<file path="src/rtl/mux8_arbiter.sv">
// Two-channel arbiter that steers an external 8-bit mux, waits for the mux to settle, and captures one sample per grant.
// Optional build macro MUX8_ARBITER_PRIO_A_EN: fixed priority (A wins every tie); otherwise round-robin on ties.
module mux8_arbiter #(
    parameter int SETTLE_CYC = 2
) (
    input  logic       clk,
    input  logic       rst,
    input  logic       req_a,
    input  logic       req_b,
    input  logic [7:0] a,
    input  logic [7:0] b,
    output logic       sel,
    output logic       gnt_a,
    output logic       gnt_b,
    output logic [7:0] q,
    output logic       q_ch,
    output logic       q_valid,
    input  logic       q_ready,
    output logic       busy
);

    typedef enum logic [1:0] {
        IDLE    = 2'd0,
        SETTLE  = 2'd1,
        CAPTURE = 2'd2,
        OUTPUT  = 2'd3
    } state_t;

    localparam logic [3:0] SETTLE_LOAD = 4'(SETTLE_CYC);
    localparam bit         HAS_SETTLE  = (SETTLE_CYC > 0);

    state_t     state_reg;
    state_t     state_next;
    logic       sel_reg;
    logic       sel_next;
    logic [3:0] cnt_reg;
    logic [3:0] cnt_next;
    logic [7:0] q_reg;
    logic [7:0] q_next;
    logic       q_ch_reg;
    logic       q_ch_next;
    logic       last_reg;
    logic       last_next;
    logic       choice;
    logic       chosen_req;
    logic [7:0] mux_out;

    // Model of the external mux8 so the captured value matches what sel steers.
    generate
        for (genvar gi = 0; gi < 8; gi++) begin : g_mux_bit
            assign mux_out[gi] = sel_reg ? b[gi] : a[gi];
        end
    endgenerate

`ifdef MUX8_ARBITER_PRIO_A_EN
    assign choice = ~req_a;
`else
    // On a tie the channel that did not finish the previous transfer wins.
    assign choice = (req_a && req_b) ? ~last_reg : req_b;
`endif

    assign chosen_req = sel_reg ? req_b : req_a;

    always_ff @(posedge clk) begin
        if (rst) begin
            state_reg <= IDLE;
            sel_reg   <= 1'b0;
            cnt_reg   <= 4'd0;
            q_reg     <= 8'd0;
            q_ch_reg  <= 1'b0;
            last_reg  <= 1'b1;
        end else begin
            state_reg <= state_next;
            sel_reg   <= sel_next;
            cnt_reg   <= cnt_next;
            q_reg     <= q_next;
            q_ch_reg  <= q_ch_next;
            last_reg  <= last_next;
        end
    end

    always_comb begin
        state_next = state_reg;
        sel_next   = sel_reg;
        cnt_next   = cnt_reg;
        q_next     = q_reg;
        q_ch_next  = q_ch_reg;
        last_next  = last_reg;
        case (state_reg)
            IDLE: begin
                if (req_a || req_b) begin
                    sel_next = choice;
                    if (HAS_SETTLE && (choice != sel_reg)) begin
                        state_next = SETTLE;
                        cnt_next   = SETTLE_LOAD;
                    end else begin
                        state_next = CAPTURE;
                    end
                end
            end
            SETTLE: begin
                // A withdrawn request abandons the transfer but leaves the mux where it is.
                if (!chosen_req) begin
                    state_next = IDLE;
                    cnt_next   = 4'd0;
                end else if (cnt_reg <= 4'd1) begin
                    state_next = CAPTURE;
                    cnt_next   = 4'd0;
                end else begin
                    cnt_next = cnt_reg - 4'd1;
                end
            end
            CAPTURE: begin
                q_next     = mux_out;
                q_ch_next  = sel_reg;
                state_next = OUTPUT;
            end
            OUTPUT: begin
                if (q_ready) begin
                    last_next  = q_ch_reg;
                    state_next = IDLE;
                end
            end
            default: begin
                state_next = IDLE;
            end
        endcase
    end

    assign sel     = sel_reg;
    assign gnt_a   = (state_reg == CAPTURE) && !sel_reg;
    assign gnt_b   = (state_reg == CAPTURE) && sel_reg;
    assign q       = q_reg;
    assign q_ch    = q_ch_reg;
    assign q_valid = (state_reg == OUTPUT);
    assign busy    = (state_reg != IDLE);

endmodule

</file>
<file path="config.mk">
export PLATFORM = asap7
export DESIGN_NAME = mux8_arbiter
export DESIGN_NICKNAME = d
export VERILOG_FILES = /design/src/rtl/mux8_arbiter.sv
export SDC_FILE = /design/constraint.sdc
export NUM_CORES = 1
export LEC_CHECK = 0
export BUFFER_PORTS_ARGS = -buffer_cell BUFx2_ASAP7_75t_R
export CORE_UTILIZATION = 52
export CORNER = TC
export CTS_CLUSTER_SIZE = 30
export DETAILED_ROUTE_END_ITERATION = 10
export GPL_TIMING_DRIVEN = 1
export PLACE_DENSITY_LB_ADDON = 0.05
export SLEW_MARGIN = 20
export SYNTH_ARGS = -nofsm -noshare
export SYNTH_HDL_FRONTEND = slang
export SYNTH_SLANG_ARGS = --single-unit
</file>
<file path="constraint.sdc">
# times in ps, capacitances in fF
create_clock -name clk -period 275 [get_ports clk]
set_clock_uncertainty 20 [all_clocks]
set_input_delay 13.75 -clock clk [delete_from_list [all_inputs] [get_ports clk]]
set_output_delay 13.75 -clock clk [all_outputs]
set_load 2 [all_outputs]
</file>
==> results of run 1 <==
==> worst max-delay path, stage by stage (launching register included) <==
cell and delay (ps):
DFFHQNx1_ASAP7_75t_R 74, INVx2_ASAP7_75t_R 26, BUFx3_ASAP7_75t_R 30, AND3x1_ASAP7_75t_R 26, BUFx2_ASAP7_75t_R 22
==> layout make-up <==
type / count / area (µm²)
multi-input combinational: 85 / 8.75
inverter: 22 / 1.06
fill: 155 / 7.57
sequential: 17 / 4.96
timing repair buffer: 53 / 3.97
clock buffer: 4 / 0.292
tap: 38 / 1.11
==> routing by layer <==
layer | vias up | wire, µm
M3 | 81 | 150
M7 | - | 0
M2 | 687 | 126
M6 | 0 | 0
M5 | 0 | 18
M1 | 545 | -
M4 | 22 | 27
==> how the worst max path moves through the flow <==
stage	end	startpoint	cells after the start	slack [ps]
global placement	cnt_reg[2]$_SDFFE_PP0P_	sel$_SDFFE_PP0P_	5	24
floorplan	cnt_reg[2]$_SDFFE_PP0P_	sel$_SDFFE_PP0P_	5	33
finish	gnt_b	state_reg[1]$_SDFFE_PP0P_	4	17
CTS	gnt_b	state_reg[1]$_SDFFE_PP0P_	4	6
detailed placement	cnt_reg[2]$_SDFFE_PP0P_	sel$_SDFFE_PP0P_	5	20
global route	gnt_b	state_reg[1]$_SDFFE_PP0P_	4	9
==> kinds of logic (layout without fill, tap and decap cells) <==
| logic type | Yosys count | after routing | share of synthesized area, % |
|---|---|---|---|
| AO/OA/AOI/OAI | 47 | 47 | 33.1 |
| flip-flops | 17 | 17 | 32.2 |
| AND/OR/NAND/NOR | 37 | 37 | 22.6 |
| buffers and inverters | 29 | 79 | 11.1 |
| XOR/XNOR | 1 | 1 | 1.04 |
==> what timing repair did <==
action | CTS | global route
setup buffers | 0 | 0
endpoints found under the setup margin | 0 | 1
gates resized for setup | 0 | 1
hold endpoints to repair | 13 | 0
hold buffers | 12 | 0
==> report_power, final <==
part / total [W] / internal (W) / switching [W]
Clock: 0.0000378 / 0.0000149 / 0.0000229
Sequential: 0.000113 / 0.000101 / 0.0000114
Combinational: 0.000168 / 0.0000866 / 0.0000811
==> cell usage in the layout, fill, tap and decap left out, drive strengths merged <==
cell type	instances
OA31	1
AND2	13
BUF	57
AO21	23
AND3	6
AND4	2
OA21	5
AO221	1
DFFHQN	17
INV	22
NAND2	7
OAI21	1
OA211	10
OR2	1
AOI21	1
NOR3	1
NOR2	2
AO32	1
XNOR2	1
AOI211	4
NAND3	1
OR3	4
==> stage by stage <==
| stage | power (W) | instance area [µm²] | cells | setup slack (ps) |
|---|---|---|---|---|
| finish | 0.000318 | 20.1 | 219 | 16.9 |
| global route | 0.000329 | 20.1 | 219 | 9.29 |
| CTS | 0.000318 | 20.1 | 219 | 5.58 |
| detailed placement | 0.000280 | 19.0 | 203 | 20.0 |
| global placement | 0.000279 | 19.0 | 203 | 24.1 |
| floorplan | 0.000246 | 15.4 | 131 | 32.7 |
==> flow_summary.rst, run 1 <==
.. list-table::
   :header-rows: 1

   * - Metric
     - Value
   * - Number of cells traversed by the worst register-to-register path
     - 5
   * - Setup slack on the worst flop-to-flop path
     - 19 ps
   * - Residual antenna-violating net count after detailed routing
     - 0
   * - Req. time, crit path
     - 241 ps
   * - CTS tree
     - done
   * - Count of cell types in the netlist
     - 28
   * - Vias in the first global route
     - 1315
   * - Share of the cycle needed by the critical path after routing
     - 93.8%
   * - Worst hold slack
     - 0.834 ps
   * - Width of the die
     - 7.44 µm
   * - Total of max-cap violations
     - 0
   * - Min-delay src
     - rst
   * - Mean area per synthesized cell
     - 0.118 µm²
   * - Global placement routability congestion
     - 0.498
   * - Number of buffers added by the clock tree synthesis step
     - 3
   * - Critical Path Sink Type
     - primary output
   * - Crit Path Class
     - flop to primary output
   * - Total Routing Usage GR
     - 7.40%
   * - H-Tree Depth
     - 1
   * - Post-synth top area cell
     - DFFHQNx1_ASAP7_75t_R
   * - Layout Nets
     - 203
   * - Aggregate routed wire length
     - 323 µm
   * - Hold Vio Cnt, Final
     - 0
   * - Syn nets
     - 152
   * - Finished Core Util
     - 72.7%
   * - Number of vias in the routed layout
     - 1335
   * - Final HPWL from detailed placement
     - 243 µm
   * - Maximum vdd drop
     - 0.00735 V
   * - Areal power density over the cells
     - 15800 nW/µm²
   * - R2R Path End
     - cnt_reg[2]$_SDFFE_PP0P_
   * - Busiest grt layer
     - M2
   * - Worst hold path stage count
     - 4
   * - Normalized max-slew margin
     - 76.9%
   * - Setup-failing EPs final
     - 0
   * - Initial standard-cell utilization of the core
     - 55.6%
   * - Min-Delay Endpoint
     - state_reg[0]$_SDFFE_PP0P_
   * - Top fanout value on the critical path
     - 8
   * - HP Class
     - input port to flop
   * - Post-synth top cells
     - AO21x1_ASAP7_75t_R (23), INVx1_ASAP7_75t_R (19), DFFHQNx1_ASAP7_75t_R (17), AND2x2_ASAP7_75t_R (12), OA211x2_ASAP7_75t_R (10)
   * - I/O pins
     - 35
   * - Total count of max-transition violations in the final report
     - 0
   * - Sum of overflow across all layers after global routing
     - 0
   * - Drt via density
     - 6.10
   * - Antenna fix cells
     - 0
   * - Clk Tree Root Cell
     - BUFx2_ASAP7_75t_R
   * - Top cells by area in the synthesized netlist
     - DFFHQNx1_ASAP7_75t_R (32%), AO21x1_ASAP7_75t_R (13%), OA211x2_ASAP7_75t_R (7.6%), AND2x2_ASAP7_75t_R (6.8%), INVx1_ASAP7_75t_R (5.4%)
   * - M3 layer usage reported by global route
     - 14.3%
   * - Sequential area share after synthesis
     - 32.2%
   * - Ys flop type
     - DFFHQNx1_ASAP7_75t_R
   * - Mapped cell area
     - 15.4 µm²
   * - Overall die area
     - 55.4 µm²
   * - Launch instance of the worst register-to-register path
     - sel$_SDFFE_PP0P_
   * - Vertical die dimension
     - 7.44 µm
   * - Total negative setup slack
     - 0 ps
   * - Crit path launch type
     - flop
   * - Share of the synthesized area in the top cell type
     - 32.2%
   * - M4 Usage GRT
     - 2.32%
   * - Fraction of final layout cells with drive strength greater than 1
     - 51.4%
   * - Unrepaired setup endpoints after global routing
     - false
   * - M2 Resource Use GR
     - 16.1%
   * - Clock transition at path regs
     - 30 ps
   * - Count of warnings emitted by yosys
     - 1
   * - Flip-flop count of the largest register, all copies and words added
     - 8
   * - # rows
     - 19
   * - Residual DRC count
     - 0
   * - Flip-flop and latch count after synthesis
     - 17
   * - Worst endpoint data arrival time
     - 224 ps
   * - CTS Buffer Depth
     - 2
   * - Core footprint
     - 27.7 µm²
   * - Max Clk Rate
     - 3880 MHz
   * - Fin crit period
     - 258 ps
   * - Asr flop ratio synth
     - 0%
   * - Area growth, synth to finish
     - 30.7%
   * - PortBufs
     - 34
   * - Clock Latency Late Sink
     - 45 ps
   * - Status
     - finished, final reports clean
   * - Static Leak
     - 17.4 nW
   * - Average wire per standard cell
     - 1.47 µm
   * - CTS Sinks
     - 17
   * - Top-count cell post-synth
     - AO21x1_ASAP7_75t_R
   * - Maximum number of pins on one net before global-route repair
     - 17
   * - DR iter-0 viols
     - 13
   * - Slew at the pin with the worst max-slew slack
     - 74.0 ps
   * - 1st-pass router iterations
     - 2
   * - First-pass GRT wire length
     - 552 µm
   * - Synthesized instance count
     - 131
Note: power is estimated with default switching activity, not from simulation.
==> run 2: changes to the inputs <==
--- a/config.mk
+++ b/config.mk
@@ -6,8 +6,11 @@
 export NUM_CORES = 1
 export LEC_CHECK = 0
 export BUFFER_PORTS_ARGS = -buffer_cell BUFx2_ASAP7_75t_R
-export CORE_UTILIZATION = 52
+export CELL_PAD_IN_SITES_DETAIL_PLACEMENT = 1
+export CELL_PAD_IN_SITES_GLOBAL_PLACEMENT = 2
+export CORE_UTILIZATION = 31
 export CORNER = TC
+export CTS_BUF_LIST = BUFx8_ASAP7_75t_R BUFx16f_ASAP7_75t_R
 export CTS_CLUSTER_SIZE = 30
 export DETAILED_ROUTE_END_ITERATION = 10
 export GPL_TIMING_DRIVEN = 1
==> flow_summary.rst, run 2 (same netlist as run 1, synthesis figures left out) <==
.. list-table::
   :header-rows: 1

   * - Metric
     - Value
   * - Average wire per standard cell
     - 1.61 µm
   * - Aggregate routed wire length
     - 373 µm
   * - Total Routing Usage GR
     - 6.04%
   * - M3 WL post-DR
     - 167 µm
   * - Critical-path top delay cell
     - DFFHQNx1_ASAP7_75t_R
   * - Worst endpoint data arrival time
     - 235 ps
   * - Worst-path cell chain
     - BUFx6f, INVx2, BUFx3, AND3x1, BUFx2
   * - Number of buffers added by the clock tree synthesis step
     - 3
   * - Area growth, synth to finish
     - 35.8%
   * - Dominant delay contributor by cell family on the critical path
     - buffers and inverters
   * - Fin crit period
     - 269 ps
   * - Number of buffers and inverters on the critical path
     - 4
   * - Post-layout total power
     - 0.000352 W
   * - Crit Path Class
     - flop to primary output
   * - Vertical die dimension
     - 9.05 µm
   * - Global placement routability congestion
     - 0.492
   * - Share of the cycle needed by the critical path after routing
     - 97.7%
   * - Static Leak
     - 18.1 nW
   * - Total length of routed M4 wires
     - 26 µm
   * - First-pass GRT wire length
     - 600 µm
   * - Final HPWL from detailed placement
     - 278 µm
   * - CTS Buffer Depth
     - 2
   * - Status
     - finished, final reports clean
   * - Total instance count after detailed placement
     - 215
   * - Residual antenna-violating net count after detailed routing
     - 0
   * - Layout Nets
     - 204
   * - Maximum vdd drop
     - 0.00237 V
   * - Total negative setup slack
     - 0 ps
   * - # fillers
     - 365
   * - Hold Vio Cnt, Final
     - 0
   * - Area of combinational cells with multiple inputs
     - 8.75 µm²
   * - Critical Path Max Stage Delay
     - 58 ps
   * - DR iter-0 viols
     - 10
   * - Flip-flop count of the largest register, all copies and words added
     - 8
   * - PortBufs
     - 34
   * - Fraction of final layout cells with drive strength greater than 1
     - 51.1%
   * - Clock Latency Late Sink
     - 45 ps
   * - HP Class
     - input port to flop
   * - Req. time, crit path
     - 241 ps
   * - # rows
     - 25
   * - Slew at the pin with the worst max-slew slack
     - 83.9 ps
   * - Max Clk Rate
     - 3720 MHz
   * - Overall die area
     - 81.9 µm²
   * - Crit path launch type
     - flop
   * - Most common library cell in the layout ignoring fill and taps
     - BUFx2_ASAP7_75t_R
   * - CTS tree
     - done
   * - Maximum number of pins on one net before global-route repair
     - 18
   * - Clk Tree Root Cell
     - BUFx8_ASAP7_75t_R
   * - Vias in the first global route
     - 1351
   * - H-Tree Depth
     - 1
   * - Critical Path Sink Type
     - primary output
   * - CTS Sinks
     - 17
   * - Total of max-cap violations
     - 0
   * - Top fanout value on the critical path
     - 10
   * - Sum of overflow across all layers after global routing
     - 0
   * - Width of the die
     - 9.05 µm
   * - Areal power density over the cells
     - 16800 nW/µm²
   * - Core footprint
     - 47.4 µm²
   * - Total count of max-transition violations in the final report
     - 0
   * - Number of vias in the routed layout
     - 1297
   * - Initial standard-cell utilization of the core
     - 32.5%
   * - Commonest cells after routing, fill and taps aside
     - BUFx2_ASAP7_75t_R (45), AO21x1_ASAP7_75t_R (23), INVx1_ASAP7_75t_R (19)
   * - Normalized max-slew margin
     - 73.8%
   * - Antenna fix cells
     - 0
   * - I/O pins
     - 35
   * - 1st-pass router iterations
     - 3
   * - Non-filler cells in the finished layout
     - 232
   * - Residual DRC count
     - 0
   * - Total routed wire length on the M2 layer
     - 159 µm
   * - Drt via density
     - 5.59
   * - Setup-failing EPs final
     - 0
   * - Unrepaired setup endpoints after global routing
     - false
   * - Clock transition at path regs
     - 15 ps
   * - Sequential standard cell area
     - 4.96 µm²
==> run 2: changes by cell type in the layout (fill, tap and decap cells not counted), sizes merged <==
cell  change
INV       +1
==> run 2: power by group <==
group	switching [W]	internal (W)
Combinational	0.0000862	0.0000913
Clock	0.0000261	0.0000378
Sequential	0.00000839	0.000102
==> run 2: worst paths after layout <==
| check | start | endpoint | slack, ps | depth (start not counted) |
|---|---|---|---|---|
| setup reg to reg | state_reg[1]$_SDFFE_PP0P_ | cnt_reg[0]$_SDFFE_PP0P_ | 13 | 8 |
| setup / recovery | state_reg[1]$_SDFFE_PP0P_ | gnt_a | 6 | 5 |
| hold / removal | b[4] | q[4]$_SDFFE_PP0P_ | 0.5 | 3 |
| hold reg to reg | cnt_reg[3]$_SDFFE_PP0P_ | cnt_reg[3]$_SDFFE_PP0P_ | 35 | 1 |
==> run 2: final cells by class <==
type | instances | share of cell area (%)
well taps | 50 | 6.97
repair buffers | 54 | 19.7
flip-flops and latches | 17 | 23.7
clock inverters | 1 | 0.209
clock buffers | 3 | 2.51
inverters | 22 | 5.09
multi-input cells | 85 | 41.8
==> run 2: repair_timing <==
action | in CTS | in global routing
hold endpoints to repair | 12 | 0
setup endpoints to repair | 2 | 1
resized for setup | 2 | 1
setup buffers | 1 | 1
cloned | 0 | 0
hold buffers | 11 | 0
==> run 2: layer usage <==
| layer | track usage [%] | share of wire [%] |
|---|---|---|
| M2 | 13.5 | 43 |
| M3 | 11.5 | 45 |
| M4 | 2.43 | 7.0 |
| M5 | 2.06 | 5.6 |
| M6 | 0 | 0 |
| M7 | 0 | 0 |
==> run 2: worst min-delay path, delay by kind of cell <==
family          cells  cell delay, ps
compound gates      2              48
buf+inv             1              15
==> run 2: metrics by stage <==
stage                     utilization, %  area (µm²)  hold WS (ps)  worst slack (ps)
after floorplan                        -        15.4         -10.6              32.7
after global placement              40.7        19.3          18.3              25.9
after detailed placement            40.7        19.3          18.7              23.3
after CTS                           43.9        20.8         0.228              3.83
after global routing                44.2        20.9         0.461             0.356
final                               44.2        20.9         0.487              6.35
==> run 3: changes to the inputs <==
--- a/config.mk
+++ b/config.mk
@@ -15,6 +15,7 @@
 export DETAILED_ROUTE_END_ITERATION = 10
 export GPL_TIMING_DRIVEN = 1
 export PLACE_DENSITY_LB_ADDON = 0.05
+export SETUP_SLACK_MARGIN = 40.0
 export SLEW_MARGIN = 20
 export SYNTH_ARGS = -nofsm -noshare
 export SYNTH_HDL_FRONTEND = slang
==> flow_summary.rst, run 3 (same netlist as run 1, synthesis figures left out) <==
.. list-table::
   :header-rows: 1

   * - Metric
     - Value
   * - Drt via density
     - 5.71
   * - Area growth, synth to finish
     - 44.0%
   * - Hold Vio Cnt, Final
     - 0
   * - Total negative setup slack
     - 0 ps
   * - Residual DRC count
     - 0
   * - Startpoint of the worst setup timing path
     - sel$_SDFFE_PP0P_
   * - Total of max-cap violations
     - 0
   * - Launch instance of the worst register-to-register path
     - sel$_SDFFE_PP0P_
   * - Width of the die
     - 9.05 µm
   * - Unrepaired setup endpoints after global routing
     - true
   * - Number of vias in the routed layout
     - 1377
   * - Final setup slack of the worst path
     - 33.0 ps
   * - I/O pins
     - 35
   * - Normalized max-slew margin
     - 74.5%
   * - Flip-flop count of the largest register, all copies and words added
     - 8
   * - Fraction of final layout cells with drive strength greater than 1
     - 54.5%
   * - Antenna fix cells
     - 0
   * - DR iter-0 viols
     - 34
   * - Share of the cycle needed by the critical path after routing
     - 88.0%
   * - Req. time, crit path
     - 287 ps
   * - Clock transition at path regs
     - 15 ps
   * - Worst-path cell chain
     - AND2x2, AO21x1, AND4x2, BUFx6f, OR3x1, AOI21x1
   * - First-pass GRT wire length
     - 621 µm
   * - Number of buffers and inverters on the critical path
     - 1
   * - # rows
     - 25
   * - Vias in the first global route
     - 1387
   * - Average wire per standard cell
     - 1.61 µm
   * - Min-delay src
     - b[0]
   * - Final HPWL from detailed placement
     - 277 µm
   * - Critical-path top delay cell
     - DFFHQNx1_ASAP7_75t_R
   * - Status
     - finished, final reports clean
   * - 1st-pass router iterations
     - 3
   * - Layout Nets
     - 213
   * - Dominant delay contributor by cell family on the critical path
     - simple AND/OR/NAND/NOR gates
   * - Maximum vdd drop
     - 0.00257 V
   * - Areal power density over the cells
     - 17100 nW/µm²
   * - M3 WL post-DR
     - 183 µm
   * - Crit Path Class
     - flop to flop
   * - Global placement routability congestion
     - 0.504
   * - Number of cells traversed by the worst register-to-register path
     - 6
   * - HP Class
     - input port to flop
   * - Most common library cell in the layout ignoring fill and taps
     - BUFx2_ASAP7_75t_R
   * - R2R Path End
     - state_reg[1]$_SDFFE_PP0P_
   * - Total count of max-transition violations in the final report
     - 0
   * - # fillers
     - 342
   * - Overall die area
     - 81.9 µm²
   * - Initial standard-cell utilization of the core
     - 32.5%
   * - Total routed wire length on the M2 layer
     - 157 µm
   * - Max Clk Rate
     - 4130 MHz
   * - Setup-failing EPs final
     - 0
   * - Residual antenna-violating net count after detailed routing
     - 0
   * - Number of buffers added by the clock tree synthesis step
     - 3
   * - Final non-filler cell area
     - 22.2 µm²
   * - CTS Buffer Depth
     - 2
   * - Aggregate routed wire length
     - 388 µm
   * - Highest Signal Layer
     - M5
   * - Number of cells on the critical path
     - 6
   * - Total length of routed M4 wires
     - 27 µm
   * - Clock Latency Late Sink
     - 45 ps
   * - CTS Sinks
     - 17
   * - PortBufs
     - 34
   * - Worst setup path endpoint
     - state_reg[1]$_SDFFE_PP0P_
   * - Sum of overflow across all layers after global routing
     - 0
   * - Worst endpoint data arrival time
     - 254 ps
   * - Total Routing Usage GR
     - 6.26%
   * - Slew at the pin with the worst max-slew slack
     - 81.8 ps
   * - Critical Path Sink Type
     - flop
   * - Core footprint
     - 47.4 µm²
   * - H-Tree Depth
     - 1
   * - Crit path launch type
     - flop
   * - Commonest cells after routing, fill and taps aside
     - BUFx2_ASAP7_75t_R (43), AO21x1_ASAP7_75t_R (23), INVx1_ASAP7_75t_R (18)
   * - Clk Tree Root Cell
     - BUFx8_ASAP7_75t_R
   * - Worst Setup Slack post-DPL
     - 24.5 ps
   * - Maximum number of pins on one net before global-route repair
     - 18
   * - Vertical die dimension
     - 9.05 µm
   * - Top fanout value on the critical path
     - 5
   * - Fin crit period
     - 242 ps
   * - Critical Path Max Stage Delay
     - 66 ps
   * - Static Leak
     - 20.3 nW
   * - Cell area reported after detailed placement
     - 19.3 µm²
   * - Setup slack on the worst flop-to-flop path
     - 33 ps
   * - CTS tree
     - done
run 3: changes by cell type in the layout (fill, tap and decap cells not counted), sizes merged:
cell	before	now
BUF	57	66
run 3: power breakdown:
| group | internal (W) | total, W | leakage (nW) | switching, W |
|---|---|---|---|---|
| logic | 0.000112 | 0.000203 | 15.8 | 0.0000910 |
| clock network | 0.0000380 | 0.0000642 | 0.767 | 0.0000261 |
| registers | 0.000102 | 0.000112 | 3.80 | 0.00000950 |
run 3: layout make-up:
| cell class | instances | area [µm²] | area share, % |
|---|---|---|---|
| tap | 50 | 1.46 | 6.57 |
| inverter | 22 | 1.09 | 4.93 |
| clock buffer | 3 | 0.525 | 2.37 |
| multi-input combinational | 85 | 8.86 | 39.9 |
| clock inverter | 1 | 0.0583 | 0.263 |
| sequential | 17 | 4.96 | 22.3 |
| timing repair buffer | 63 | 5.23 | 23.6 |
run 3: through the flow:
stage	utilization [%]	std cells	power, W	hold slack [ps]
floorplan	-	131	0.000246	-10.6
global placement	40.7	214	0.000281	18.9
detailed placement	40.7	214	0.000282	19.1
CTS	46.2	238	0.000376	0.0676
global route	46.8	241	0.000395	1.25
finish	46.8	241	0.000379	1.08
run 3: routing by layer:
metal | vias up | track usage [%]
M4 | 22 | 2.59
M2 | 736 | 13.2
M5 | 0 | 2.33
M1 | 565 | -
M6 | 0 | 0
M3 | 54 | 12.4
M7 | - | 0
run 3: worst min-delay path by stage:
stage | endpoint | slack, ps | depth (start not counted)
3_5_place_dp | cnt_reg[3]$_SDFFE_PP0P_ | 19 | 2
3_3_place_gp | q_ch$_SDFFE_PP0P_ | 19 | 2
5_1_grt | q[0]$_SDFFE_PP0P_ | 1 | 3
6_report | q[0]$_SDFFE_PP0P_ | 1 | 3
2_1_floorplan | cnt_reg[3]$_SDFFE_PP0P_ | -11 | 1
4_1_cts | q[7]$_SDFFE_PP0P_ | 0.07 | 3
run 3: repair_timing:
action	CTS	global route
pin swaps	3	5
setup buffers	10	2
endpoints found under the hold margin	11	1
setup endpoints to repair	5	7
hold buffers	10	1
resized for setup	10	3
run 3: worst register-to-register path, stage by stage, from the launching register on:
cell and delay [ps]:
DFFHQNx1_ASAP7_75t_R 66, AND2x2_ASAP7_75t_R 31, AO21x1_ASAP7_75t_R 24, AND4x2_ASAP7_75t_R 24, BUFx6f_ASAP7_75t_R 21, OR3x1_ASAP7_75t_R 30, AOI21x1_ASAP7_75t_R 14
